This run uses the IHP SG13G2 PDK with a modified .lib file. The gates' delay, capacitance and power values were changed, so the results differ from those of the original IHP SG13G2. The other PDK files (.lef, .gds, wire RC) are unchanged.

==> config.mk <==
export PLATFORM = ihp-sg13g2
export DESIGN_NAME = perf_counter_bank
export DESIGN_NICKNAME = d
export VERILOG_FILES = /design/src/rtl/perf_pkg.sv /design/src/rtl/perf_counter_chan.sv /design/src/rtl/perf_counter_bank.sv
export SDC_FILE = /design/constraint.sdc
export NUM_CORES = 1
export LEC_CHECK = 0
export BUFFER_PORTS_ARGS = -buffer_cell sg13g2_buf_4
export CAP_MARGIN = 40
export CORE_UTILIZATION = 29
export CTS_BUF_LIST = sg13g2_buf_4
export CTS_CLUSTER_DIAMETER = 200
export CTS_CLUSTER_SIZE = 7
export DETAILED_ROUTE_END_ITERATION = 8
export LIB_FILES = /design/modified/sg13g2_stdcell_typ_1p20V_25C.lib
export PLACE_DENSITY = 0.58
export SLEW_MARGIN = 20
export SYNTH_ARGS = -nofsm -noshare
export SYNTH_HDL_FRONTEND = slang
export SYNTH_SLANG_ARGS = --single-unit
==> constraint.sdc <==
create_clock -name clk -period 5.35 [get_ports clk]
set_clock_uncertainty 0.1 [all_clocks]
set_input_delay 0.2675 -clock clk [delete_from_list [all_inputs] [get_ports clk]]
set_output_delay 0.2675 -clock clk [all_outputs]
set_load 0.02 [all_outputs]
==> src/rtl/perf_pkg.sv <==
// ============================================================================
// Module      : perf_pkg
// Description : Shared types and constants for the performance-counter bank.
// Revision    : 1.0 - initial release
// ============================================================================
`default_nettype none

package perf_pkg;

    typedef enum logic [0:0] {
        RUN  = 1'b0,
        HALT = 1'b1
    } perf_state_t;

    localparam int CH_CYCLE  = 0;
    localparam int CH_BRANCH = 1;
    localparam int CH_JMP    = 2;

    localparam logic [31:0] DEF_CONT_CODE = 32'd34;

endpackage

`default_nettype wire

==> src/rtl/perf_counter_chan.sv <==
// ============================================================================
// Module      : perf_counter_chan
// Description : One counter channel with sticky overflow, wrap or saturate.
// Revision    : 1.0 - initial release
// ============================================================================
`default_nettype none

module perf_counter_chan #(
    parameter int CNT_W = 32,
    parameter int SAT   = 0
) (
    input  logic             clk,
    input  logic             clr,
    input  logic             inc,
    input  logic             clr_ch,
    output logic [CNT_W-1:0] count,
    output logic             ovf
);

    logic [CNT_W-1:0] r_count;
    logic             r_ovf;

    // A channel clear takes priority over an increment in the same cycle.
    always_ff @(posedge clk or posedge clr) begin
        if (clr) begin
            r_count <= '0;
            r_ovf   <= 1'b0;
        end else if (clr_ch) begin
            r_count <= '0;
            r_ovf   <= 1'b0;
        end else if (inc) begin
            if (&r_count) begin
                r_ovf <= 1'b1;
                if (SAT == 0) begin
                    r_count <= '0;
                end
            end else begin
                r_count <= r_count + 1'b1;
            end
        end
    end

    assign count = r_count;
    assign ovf   = r_ovf;

endmodule

`default_nettype wire

==> src/rtl/perf_counter_bank.sv <==
// ============================================================================
// Module      : perf_counter_bank
// Description : Cycle + event counter bank with syscall halt FSM, snapshot
//               shadows and a registered read port.
// Revision    : 1.0 - initial release
// ============================================================================
`default_nettype none

module perf_counter_bank
    import perf_pkg::*;
#(
    parameter int          N_EVT     = 2,
    parameter int          CNT_W     = 32,
    parameter int          SAT       = 0,
    parameter logic [31:0] CONT_CODE = DEF_CONT_CODE
) (
    input  logic                         clk,
    input  logic                         clr,
    input  logic [N_EVT-1:0]             events,
    input  logic                         syscall,
    input  logic [31:0]                  r1,
    input  logic                         resume,
    input  logic [N_EVT:0]               chan_clr,
    input  logic                         snap,
    input  logic [$clog2(N_EVT+1)-1:0]   rd_sel,
    input  logic                         rd_en,
    output logic [CNT_W-1:0]             rd_data,
    output logic                         rd_valid,
    output logic [N_EVT:0]               ovf,
    output logic                         running
);

    localparam int N_CH  = N_EVT + 1;
    localparam int SEL_W = $clog2(N_CH);

    perf_state_t                r_state;
    perf_state_t                w_state_next;
    logic                       w_halt_req;
    logic                       w_running;
    logic [N_CH-1:0]            w_inc;
    logic [N_CH-1:0]            w_ovf;
    logic [N_CH-1:0][CNT_W-1:0] w_count;
    logic [N_CH-1:0][CNT_W-1:0] r_shadow;
    logic [CNT_W-1:0]           w_rd_mux;
    logic [CNT_W-1:0]           r_rd_data;
    logic                       r_rd_valid;

    // The halting syscall cycle itself is already not counted.
    assign w_halt_req = syscall && (r1 != CONT_CODE);
    assign w_running  = (r_state == RUN) && !w_halt_req;

    always_ff @(posedge clk or posedge clr) begin
        if (clr) begin
            r_state <= RUN;
        end else begin
            r_state <= w_state_next;
        end
    end

    always_comb begin
        w_state_next = r_state;
        case (r_state)
            RUN:     if (w_halt_req) w_state_next = HALT;
            HALT:    if (resume)     w_state_next = RUN;
            default: w_state_next = RUN;
        endcase
    end

    assign w_inc = {events & {N_EVT{w_running}}, w_running};

    generate
        for (genvar c = 0; c < N_CH; c++) begin : g_chan
            perf_counter_chan #(
                .CNT_W (CNT_W),
                .SAT   (SAT)
            ) u_chan (
                .clk    (clk),
                .clr    (clr),
                .inc    (w_inc[c]),
                .clr_ch (chan_clr[c]),
                .count  (w_count[c]),
                .ovf    (w_ovf[c])
            );
        end
    endgenerate

    // Shadows capture the pre-update live values so all channels are coherent.
    always_ff @(posedge clk or posedge clr) begin
        if (clr) begin
            r_shadow <= '0;
        end else if (snap) begin
            r_shadow <= w_count;
        end
    end

    // Out-of-range selects fall through to zero.
    always_comb begin
        w_rd_mux = '0;
        for (int c = 0; c < N_CH; c++) begin
            if (rd_sel == SEL_W'(c)) begin
                w_rd_mux = r_shadow[c];
            end
        end
    end

    always_ff @(posedge clk or posedge clr) begin
        if (clr) begin
            r_rd_data  <= '0;
            r_rd_valid <= 1'b0;
        end else begin
            r_rd_valid <= rd_en;
            if (rd_en) begin
                r_rd_data <= w_rd_mux;
            end
        end
    end

    assign rd_data  = r_rd_data;
    assign rd_valid = r_rd_valid;
    assign ovf      = w_ovf;
    assign running  = w_running;

endmodule

`default_nettype wire
==> ihp-sg13g2_excerpts/config.mk <==
# Excerpt of ihp-sg13g2/config.mk
# The design's config.mk overrides what is set with ?=.
export DONT_USE_CELLS += \
sg13g2_lgcp_1 \
sg13g2_sighold \
sg13g2_slgcp_1 \
sg13g2_dfrbp_2
export CORE_MARGIN ?= 17.5
export PLACE_DENSITY ?= 0.65
export MIN_ROUTING_LAYER    ?= Metal2
export MAX_ROUTING_LAYER    ?= Metal5
==> ihp-sg13g2_excerpts/tech.lef <==
# Excerpt of ihp-sg13g2/lef/sg13g2_tech.lef
LAYER Metal2
  TYPE ROUTING ;
  DIRECTION VERTICAL ;
  PITCH 0.48 ;
  WIDTH 0.20 ;
END Metal2
LAYER Metal3
  TYPE ROUTING ;
  DIRECTION HORIZONTAL ;
  PITCH 0.42 ;
  WIDTH 0.20 ;
END Metal3
LAYER Metal4
  TYPE ROUTING ;
  DIRECTION VERTICAL ;
  PITCH 0.48 ;
  WIDTH 0.20 ;
END Metal4
LAYER Metal5
  TYPE ROUTING ;
  DIRECTION HORIZONTAL ;
  PITCH 0.42 ;
  WIDTH 0.20 ;
END Metal5
# Excerpt of ihp-sg13g2/lef/sg13g2_stdcell.lef
SITE CoreSite
  CLASS CORE ;
  SIZE 0.48 BY 3.78 ;
END CoreSite
==> ihp-sg13g2_excerpts/setRC.tcl <==
# Excerpt of ihp-sg13g2/setRC.tcl
# Resistance in kohm and capacitance in pF, per um of wire. Final timing uses extracted values instead.
set_layer_rc -layer Metal2 -resistance 2.53519E-03 -capacitance 1.69121E-04
set_layer_rc -layer Metal3 -resistance 1.54329E-03 -capacitance 1.82832E-04
set_layer_rc -layer Metal4 -resistance 6.31424E-04 -capacitance 1.66454E-04
set_layer_rc -layer Metal5 -resistance 6.84051E-04 -capacitance 8.57431E-05
set_wire_rc -signal -resistance 2.07259E-03 -capacitance 1.73072E-04
set_wire_rc -clock -resistance 2.48603E-03 -capacitance 1.44812E-04
==> ihp-sg13g2_excerpts/modified/cells.lib <==
/* Modified .lib (not the original IHP SG13G2 values) */
/* Excerpt of the modified library that the flow read. Cells: for some kinds of gate, the type with
   the most instances after synthesis. Some cells of the worst setup path after synthesis are
   included. Delay tables are given for some arcs of that path, cut to the rows and columns near its
   slews and loads. Where several tables fit an arc's edges, the slowest sets its delay; tables that
   set no delay on this path are left out. The other tables are samples, cut to their first index
   points. Everything else is left out. */
/* /design/modified/sg13g2_stdcell_typ_1p20V_25C.lib (modified) */
library (sg13g2_stdcell_typ_1p20V_25C) {
  delay_model : table_lookup;
  capacitive_load_unit (1,pf);
  leakage_power_unit : "1pW";
  time_unit : "1ns";
  voltage_unit : "1V";
  input_threshold_pct_fall : 50;
  input_threshold_pct_rise : 50;
  nom_voltage : 1.2;
  output_threshold_pct_fall : 50;
  output_threshold_pct_rise : 50;
  slew_lower_threshold_pct_fall : 20;
  slew_lower_threshold_pct_rise : 20;
  slew_upper_threshold_pct_fall : 80;
  slew_upper_threshold_pct_rise : 80;
  power_lut_template (POWER_7x7ds1) {
    variable_1 : input_transition_time;
    variable_2 : total_output_net_capacitance;
  }
  lu_table_template (TIMING_DELAY_7x7ds1) {
    variable_1 : input_net_transition;
    variable_2 : total_output_net_capacitance;
  }
  power_lut_template (passive_POWER_7x1ds1) {
    variable_1 : input_transition_time;
  }
  cell (sg13g2_a21o_1) {
    area : 12.7008;
    pin (X) {
      direction : "output";
      function : "((A1*A2)+B1)";
      max_capacitance : 0.3;
      timing () {
        related_pin : "A2";
        timing_sense : positive_unate;
        timing_type : combinational;
        when : "!B1";
        cell_fall (TIMING_DELAY_7x7ds1) {
          index_1 ("0.0186, 0.0966");
          index_2 ("0.001, 0.0234");
          values ( \
            "0.131724, 0.216193", \
            "0.172663, 0.257994" \
          );
        }
      }
    }
    pin (A1) {
      direction : "input";
      capacitance : 0.00290781;
    }
    pin (A2) {
      direction : "input";
      capacitance : 0.00300385;
    }
    pin (B1) {
      direction : "input";
      capacitance : 0.00281584;
    }
  }
  cell (sg13g2_a21oi_1) {
    area : 9.072;
    cell_leakage_power : 53.8042;
    pin (Y) {
      direction : "output";
      function : "!((A1*A2)+B1)";
      max_capacitance : 0.3;
      internal_power () {
        related_pin : "B1";
        rise_power (POWER_7x7ds1) {
          index_1 ("0.0186, 0.0966");
          index_2 ("0.001, 0.0234, 0.039");
          values ( \
            "0.00238116, 0.00285625, 0.00281243", \
            "0.00231805, 0.00259201, 0.00264301" \
          );
        }
      }
    }
    pin (A1) {
      direction : "input";
      capacitance : 0.00322489;
    }
    pin (A2) {
      direction : "input";
      capacitance : 0.00326295;
    }
    pin (B1) {
      direction : "input";
      capacitance : 0.00307977;
    }
  }
  cell (sg13g2_and2_1) {
    area : 9.072;
    cell_leakage_power : 85.3182;
    pin (X) {
      direction : "output";
      function : "(A*B)";
      max_capacitance : 0.3;
      timing () {
        related_pin : "A";
        timing_sense : positive_unate;
        timing_type : combinational;
        cell_rise (TIMING_DELAY_7x7ds1) {
          index_1 ("0.0186, 0.0966");
          index_2 ("0.001, 0.0234");
          values ( \
            "0.0543639, 0.110767", \
            "0.0807595, 0.137961" \
          );
        }
      }
    }
    pin (A) {
      direction : "input";
      capacitance : 0.00244086;
    }
    pin (B) {
      direction : "input";
      capacitance : 0.00243468;
    }
  }
  cell (sg13g2_buf_1) {
    area : 7.2576;
    cell_leakage_power : 45.23;
    pin (X) {
      direction : "output";
      function : "A";
      max_capacitance : 0.3;
    }
    pin (A) {
      direction : "input";
      capacitance : 0.00289714;
    }
  }
  cell (sg13g2_buf_16) {
    area : 45.36;
    pin (X) {
      direction : "output";
      function : "A";
      max_capacitance : 4.8;
      timing () {
        related_pin : "A";
        timing_sense : positive_unate;
        timing_type : combinational;
        cell_fall (TIMING_DELAY_7x7ds1) {
          index_1 ("0.0186, 0.0966");
          index_2 ("0.001, 0.3744");
          values ( \
            "0.0858471, 0.176202", \
            "0.136214, 0.228328" \
          );
        }
      }
    }
    pin (A) {
      direction : "input";
      capacitance : 0.0218239;
    }
  }
  cell (sg13g2_dfrbpq_1) {
    area : 48.9888;
    cell_leakage_power : 296.099;
    pin (Q) {
      direction : "output";
      function : "IQ";
      max_capacitance : 0.3;
      timing () {
        related_pin : "CLK";
        timing_sense : non_unate;
        timing_type : rising_edge;
        cell_rise (TIMING_DELAY_7x7ds1) {
          index_1 ("0.0186, 0.0966");
          index_2 ("0.001, 0.0234");
          values ( \
            "0.171943, 0.243712", \
            "0.213271, 0.285672" \
          );
        }
      }
    }
    pin (CLK) {
      direction : "input";
      capacitance : 0.00288047;
      internal_power () {
        rise_power (passive_POWER_7x1ds1) {
          index_1 ("0.0186, 0.0966");
          values ( \
            "0.00618621, 0.00596988" \
          );
        }
      }
    }
    pin (D) {
      direction : "input";
      capacitance : 0.0014764;
    }
    pin (RESET_B) {
      direction : "input";
      capacitance : 0.00529013;
    }
    ff (IQ,IQN) {
      clear : "RESET_B'";
      clocked_on : "CLK";
      next_state : "D";
    }
  }
  cell (sg13g2_inv_1) {
    area : 5.4432;
    cell_leakage_power : 45.3623;
    pin (Y) {
      direction : "output";
      function : "!(A)";
      max_capacitance : 0.3;
      timing () {
        related_pin : "A";
        timing_sense : negative_unate;
        timing_type : combinational;
        cell_rise (TIMING_DELAY_7x7ds1) {
          index_1 ("0.0186, 0.0966");
          index_2 ("0.001, 0.0234, 0.039");
          values ( \
            "0.0236494, 0.0976314, 0.147358", \
            "0.0458084, 0.146486, 0.198193" \
          );
        }
      }
    }
    pin (A) {
      direction : "input";
      capacitance : 0.00249468;
    }
  }
  cell (sg13g2_mux2_1) {
    area : 18.144;
    cell_leakage_power : 194.608;
    pin (X) {
      direction : "output";
      function : "(!S*A0)+(S*A1)";
      max_capacitance : 0.3;
      timing () {
        related_pin : "S";
        timing_sense : negative_unate;
        timing_type : combinational;
        when : "(A0 * !A1)";
        cell_fall (TIMING_DELAY_7x7ds1) {
          index_1 ("0.0966, 0.174, 0.3294");
          index_2 ("0.001, 0.0234, 0.039");
          values ( \
            "0.144473, 0.199917, 0.230367", \
            "0.162343, 0.217689, 0.248263", \
            "0.187977, 0.243401, 0.273891" \
          );
        }
      }
      internal_power () {
        related_pin : "S";
        rise_power (POWER_7x7ds1) {
          index_1 ("0.0186, 0.0966, 0.174");
          index_2 ("0.001, 0.0234, 0.039");
          values ( \
            "0.0061722, 0.00643101, 0.00644971", \
            "0.00611009, 0.00635578, 0.00639549", \
            "0.00608888, 0.00628642, 0.0063283" \
          );
        }
      }
    }
    pin (A0) {
      direction : "input";
      capacitance : 0.00330885;
    }
    pin (A1) {
      direction : "input";
      capacitance : 0.00343269;
    }
    pin (S) {
      direction : "input";
      capacitance : 0.00600987;
    }
  }
  cell (sg13g2_nand2_1) {
    area : 7.2576;
    cell_leakage_power : 34.9356;
    pin (Y) {
      direction : "output";
      function : "!(A*B)";
      max_capacitance : 0.3;
    }
    pin (A) {
      direction : "input";
      capacitance : 0.00346312;
    }
    pin (B) {
      direction : "input";
      capacitance : 0.00357374;
    }
  }
  cell (sg13g2_nand4_1) {
    area : 10.8864;
    pin (Y) {
      direction : "output";
      function : "!(A*B*C*D)";
      max_capacitance : 0.3;
      timing () {
        related_pin : "D";
        timing_sense : negative_unate;
        timing_type : combinational;
        cell_fall (TIMING_DELAY_7x7ds1) {
          index_1 ("0.0186, 0.0966, 0.174");
          index_2 ("0.001, 0.0234");
          values ( \
            "0.0622172, 0.195667", \
            "0.0815955, 0.217489", \
            "0.094875, 0.235077" \
          );
        }
      }
    }
    pin (A) {
      direction : "input";
      capacitance : 0.00344524;
    }
    pin (B) {
      direction : "input";
      capacitance : 0.00361241;
    }
    pin (C) {
      direction : "input";
      capacitance : 0.00363488;
    }
    pin (D) {
      direction : "input";
      capacitance : 0.00359921;
    }
  }
  cell (sg13g2_nor2_1) {
    area : 7.2576;
    cell_leakage_power : 48.9249;
    pin (Y) {
      direction : "output";
      function : "!(A+B)";
      max_capacitance : 0.3;
    }
    pin (A) {
      direction : "input";
      capacitance : 0.00288865;
    }
    pin (B) {
      direction : "input";
      capacitance : 0.00277311;
    }
  }
  cell (sg13g2_nor4_2) {
    area : 21.7728;
    pin (Y) {
      direction : "output";
      function : "!(A+B+C+D)";
      max_capacitance : 0.6;
      timing () {
        related_pin : "B";
        timing_sense : negative_unate;
        timing_type : combinational;
        cell_rise (TIMING_DELAY_7x7ds1) {
          index_1 ("0.0186, 0.0966, 0.174");
          index_2 ("0.001, 0.0468");
          values ( \
            "0.102146, 0.365961", \
            "0.126501, 0.391592", \
            "0.142353, 0.411976" \
          );
        }
      }
    }
    pin (A) {
      direction : "input";
      capacitance : 0.00547094;
    }
    pin (B) {
      direction : "input";
      capacitance : 0.0054313;
    }
    pin (C) {
      direction : "input";
      capacitance : 0.00538846;
    }
    pin (D) {
      direction : "input";
      capacitance : 0.00525727;
    }
  }
  cell (sg13g2_o21ai_1) {
    area : 9.072;
    cell_leakage_power : 69.652;
    pin (Y) {
      direction : "output";
      function : "!((A1+A2)*B1)";
      max_capacitance : 0.3;
      timing () {
        related_pin : "A1";
        timing_sense : negative_unate;
        timing_type : combinational;
        cell_rise (TIMING_DELAY_7x7ds1) {
          index_1 ("0.0186, 0.0966, 0.174");
          index_2 ("0.001, 0.0234");
          values ( \
            "0.0842203, 0.28177", \
            "0.120139, 0.3226", \
            "0.143494, 0.357544" \
          );
        }
      }
    }
    pin (A1) {
      direction : "input";
      capacitance : 0.00296696;
    }
    pin (A2) {
      direction : "input";
      capacitance : 0.00293973;
    }
    pin (B1) {
      direction : "input";
      capacitance : 0.00282447;
    }
  }
  cell (sg13g2_or3_1) {
    area : 12.7008;
    cell_leakage_power : 51.2077;
    pin (X) {
      direction : "output";
      function : "(A+B+C)";
      max_capacitance : 0.3;
      timing () {
        related_pin : "A";
        timing_sense : positive_unate;
        timing_type : combinational;
        cell_fall (TIMING_DELAY_7x7ds1) {
          index_1 ("0.0186, 0.0966");
          index_2 ("0.001, 0.0234");
          values ( \
            "0.15158, 0.237016", \
            "0.182369, 0.267982" \
          );
        }
      }
    }
    pin (A) {
      direction : "input";
      capacitance : 0.00256829;
    }
    pin (B) {
      direction : "input";
      capacitance : 0.00250235;
    }
    pin (C) {
      direction : "input";
      capacitance : 0.00237905;
    }
  }
  cell (sg13g2_xnor2_1) {
    area : 14.5152;
    cell_leakage_power : 130.494;
    pin (Y) {
      direction : "output";
      function : "!(A^B)";
      max_capacitance : 0.3;
      timing () {
        related_pin : "A";
        timing_sense : non_unate;
        timing_type : combinational;
        cell_rise (TIMING_DELAY_7x7ds1) {
          index_1 ("0.0186, 0.0966");
          index_2 ("0.001, 0.0234, 0.039");
          values ( \
            "0.0500444, 0.171502, 0.254239", \
            "0.0753828, 0.201096, 0.284169" \
          );
        }
      }
    }
    pin (A) {
      direction : "input";
      capacitance : 0.00483474;
    }
    pin (B) {
      direction : "input";
      capacitance : 0.00437595;
    }
  }
}
The following results are with the modified .lib, not the original.
# Use of the excerpt's cells after synthesis
# synth_cell_usage
lib_cell,n,area_um2
dfrbpq_1,229,11218.4
mux2_1,162,2939.3
a21oi_1,92,834.6
nor2_1,82,595.1
buf_1,58,420.9
o21ai_1,56,508.0
nand2_1,39,283.0
or3_1,38,482.6
nand4_1,30,326.6
inv_1,23,125.2
and2_1,12,108.9
a21o_1,6,76.2
xnor2_1,4,58.1
nor4_2,3,65.3
buf_16,1,45.4
types not in the excerpt (18),180,2078.1
all cells,1015,20165.8

# Worst setup path after synthesis, arc by arc
# Ideal clock, no wire load.
# synth_launch
kind,input -> register
input_arrival_ns,0.2675
# synth_path_arcs
lib_cell,pins,edge_in_out,input_transition_ns,load_pF,cell_delay_ns
nor4_1,A to Y,fall to rise,0.0000,0.0038,0.1368
nand4_1,D to Y,rise to fall,0.1199,0.0026,0.0951
or3_1,A to X,fall to fall,0.0610,0.0045,0.1818
buf_4,A to X,fall to fall,0.0446,0.0185,0.1184
a21o_1,A2 to X,fall to fall,0.0407,0.0045,0.1567
buf_4,A to X,fall to fall,0.0422,0.0389,0.1362
buf_16,A to X,fall to fall,0.0605,0.0745,0.1309
buf_8,A to X,fall to fall,0.0422,0.0314,0.1157
nor4_2,B to Y,fall to rise,0.0381,0.0061,0.1374
mux2_1,S to X,rise to fall,0.1138,0.0015,0.1496
# synth_path_end
t_arrival_ns,1.6263
required_time_ns,5.1179
path_slack_ns,3.4916

The following results are with the modified .lib, not the original.
==> Flow_metrics.wiki <==
{| class="wikitable"
! Metric !! Value
|-
| Outcome || completed
|-
| Post-synthesis simple-gate area fraction || 16.2%
|-
| Final antenna diode count || 0
|-
| Worst voltage drop across the vdd grid || 1700 µV
|-
| Number of antenna violations at the first check in global routing || 0
|-
| Routed wire length || 36600 µm
|-
| Non-Filler Instances || 1197
|-
| DRC Markers || 0
|-
| Tap Cells || 0
|-
| Max-capacitance violation count || 0
|-
| Die footprint || 0.0892 mm²
|-
| Arrival time at the worst endpoint || 2.83 ns
|-
| Remaining Overflow, GRT || 0
|-
| Num rows || 69
|-
| Placed cells || 1137
|-
| Top cells by area, synth || sg13g2_dfrbpq_1 (56%), sg13g2_mux2_1 (15%), sg13g2_a21oi_1 (4.1%)
|-
| Chip width || 299 µm
|-
| Startpoint type of the worst setup path || primary input
|-
| Number of optimization iterations in the first detailed-route pass || 4
|-
| Antenna-violating nets left || 0
|-
| Max-fanout violation count || 0
|-
| Cell area after layout || 0.0223 mm²
|-
| Routed vias || 7844
|-
| Clock slew at the register clock pins of the worst setup and hold paths || 0.07 ns
|-
| Post-synthesis compound-gate area fraction || 8.83%
|-
| Library cell occupying the most area in the post-synthesis netlist || sg13g2_dfrbpq_1
|-
| Initial standard-cell utilization of the core || 29.4%
|-
| Fmax || 400 MHz
|-
| Area after detailed placement || 0.0214 mm²
|-
| Worst-case hold slack || 0.0424 ns
|-
| Flops & latches, synth || 229
|-
| Type of the worst setup path || primary input to register
|-
| Vias in the first global route || 8280
|-
| Slew @ Worst Pin || 0.542 ns
|-
| H-Tree Depth || 3
|-
| Cell with the most instances after synthesis || sg13g2_dfrbpq_1
|-
| Sum of internal, switching and leakage power || 2.17 mW
|-
| Final Max Tran Viols || 0
|-
| Number of buffers added on ports || 81
|-
| Global router's overall resource usage || 5.39%
|-
| Worst relative slew slack || 78.4%
|-
| Fraction of layout instances using a drive strength above 1 || 12.2%
|-
| Post-Synthesis Cell Area || 0.0202 mm²
|-
| Core Box Area || 0.0686 mm²
|-
| HPWL after detailed placement || 28400 µm
|-
| Cells after Synth || 1015
|-
| Floorplan die height || 299 µm
|-
| Most used flip-flop cell after synthesis || sg13g2_dfrbpq_1
|-
| Boundary Pins || 82
|-
| Root Buffer || sg13g2_buf_4
|-
| TritonCTS clock tree || built
|-
| Syn_nets || 1060
|-
| Drt initial violations || 271
|-
| Pre-CTS setup slack || 2.36 ns
|-
| Setup Viol. Count Final || 0
|-
| Number of CTS-inserted buffers || 42
|-
| Portion of synthesized cell area occupied by the leading cell type || 55.6%
|-
| Fin crit share || 46.7%
|-
| Post-route minimum period || 2.50 ns
|-
| Worst hold path type || primary input to register
|-
| Static Leakage || 1430 nW
|-
| Post-synthesis share of cell area spent on xor and xnor gates || 0.360%
|-
| Register-to-register setup slack || 2.99 ns
|-
| Setup repair after global routing missed its margin || no
|-
| Final-layout setup total negative slack || 0 ns
|-
| Nets@finish || 1236
|-
| Data required time at the worst endpoint || 5.68 ns
|-
| Combinational fraction of design power || 7.9%
|-
| Average cell area after synthesis || 19.9 µm²
|-
| PnR worst setup slack || 2.85 ns
|-
| Buffer levels on the longest clock path || 3
|-
| Via density || 6.55
|-
| Warnings, synthesis || 1
|-
| Maximum number of pins on one net before global-route repair || 9
|-
| Final estimated routing congestion in global placement || 0.554
|-
| Endpoint class of the critical path || register
|-
| Number of distinct standard cells referenced by the synthesized netlist || 33
|-
| Critical path peak fanout || 8
|-
| Proportion of synthesized chip area in sequential cells || 55.6%
|-
| Net Switching || 0.532 mW
|-
| Most frequent cells after synthesis || sg13g2_dfrbpq_1 (229), sg13g2_mux2_1 (162), sg13g2_a21oi_1 (92)
|-
| Post-layout utilization of the core || 32.5%
|-
| Seq pwr share || 60.2%
|-
| Insertion delay of the later-clocked pin in the worst-skew pair || 0.59 ns
|-
| Proportion of synthesized area in mux cells || 14.6%
|-
| First-pass GRT wire length || 57400 µm
|-
| Internal cell power || 1.64 mW
|-
| Syn-to-layout area delta || 10.6%
|-
| Part of the total power dissipated in the clock network || 31.9%
|-
| CTS Sinks || 229
|-
| Combinational family with the most area after synthesis || simple AND/OR/NAND/NOR gates
|-
| Hold violation count in the final report || 0
|-
| Cell Pwr Density || 97.3 mW/mm²
|-
| Routed wirelength normalized by instance count || 30.6 µm
|-
| Switching Fraction || 24.5%
|}
sequential cells by signal, indices dropped and copies added (netlist names):
| register | cells |
|---|---|
| rd_valid | 1 |
| r_shadow | 96 |
| g_chan.u_chan.ovf | 3 |
| r_state | 1 |
| rd_data | 32 |
| g_chan.u_chan.count | 96 |
kinds of logic after synthesis:
family                 Yosys count
AO/OA/AOI/OAI                  187
XOR/XNOR                         5
buffers and inverters           99
flip-flops                     229
multiplexers                   162
AND/OR/NAND/NOR                333
critical path, cell delays in order:
cell,delay (ns)
sg13g2_dlygate4sd3_1,0.51
sg13g2_buf_4,0.18
sg13g2_a21o_1,0.23
sg13g2_buf_1,0.32
sg13g2_buf_1,0.27
sg13g2_buf_1,0.24
sg13g2_buf_1,0.27
sg13g2_buf_1,0.27
sg13g2_o21ai_1,0.14
sg13g2_a21oi_1,0.12
layer usage:
| layer | vias up | wire (µm) | global-route usage [%] | part of all wire [%] |
|---|---|---|---|---|
| Metal4 | 0 | 520 | 0.115 | 1.4 |
| Metal1 | 4177 | - | - | - |
| Metal3 | 83 | 17000 | 8.85 | 46 |
| Metal5 | - | 0 | 0 | 0 |
| Metal2 | 3584 | 19100 | 13.0 | 52 |
timing repair:
action,4_1_cts,5_1_grt
gates resized for setup,0,0
setup buffers,0,0
endpoints found under the hold margin,36,0
hold buffers,10,0
placed cells by master, fill, tap and decap left out, types with 3 or more instances in the layout:
master / instances
sg13g2_dfrbpq_1: 229
sg13g2_mux2_1: 162
sg13g2_buf_4: 130
sg13g2_buf_1: 116
sg13g2_a21oi_1: 92
sg13g2_nor2_1: 82
sg13g2_o21ai_1: 56
sg13g2_nand2_1: 39
sg13g2_or3_1: 38
sg13g2_nor2b_1: 35
sg13g2_a22oi_1: 32
sg13g2_nand4_1: 30
sg13g2_nand3_1: 28
sg13g2_inv_1: 23
sg13g2_nor4_1: 13
sg13g2_and2_1: 12
sg13g2_nand3b_1: 11
sg13g2_dlygate4sd3_1: 10
sg13g2_and4_1: 9
sg13g2_nor3_2: 9
sg13g2_and3_1: 7
sg13g2_or2_1: 7
sg13g2_a21o_1: 6
sg13g2_or4_1: 5
sg13g2_xnor2_1: 4
sg13g2_nor3_1: 4
sg13g2_nor4_2: 3
cell type report:
class	count	area [µm²]
fill	4393	46300
sequential	229	11200
multi-input combinational	687	8060
timing repair buffer	207	2180
clock buffer	49	711
inverter	24	136
clock inverter	1	7.26
final timing paths:
check,from,end,depth (start not counted)
min reg2reg,r_shadow[63],r_shadow[63],1
min in group asynchronous,clr,r_shadow[36],3
max reg2reg,r_state,g_chan[2].u_chan.count[18],8
min,rd_sel[1],rd_data[12],4
max in group asynchronous,clr,r_shadow[54],7
max,syscall,g_chan[2].u_chan.count[18],10
power groups by stage:
stage | clock network (mW) | registers (mW) | logic [mW]
after detailed placement | 0 | 1.33 | 0.168
after CTS | 0.702 | 1.31 | 0.174
after global routing | 0.773 | 1.31 | 0.187
after floorplan | 0 | 1.36 | 0.0984
after global placement | 0 | 1.33 | 0.166
final | 0.693 | 1.31 | 0.170
(Power assumes the default switching activity.)
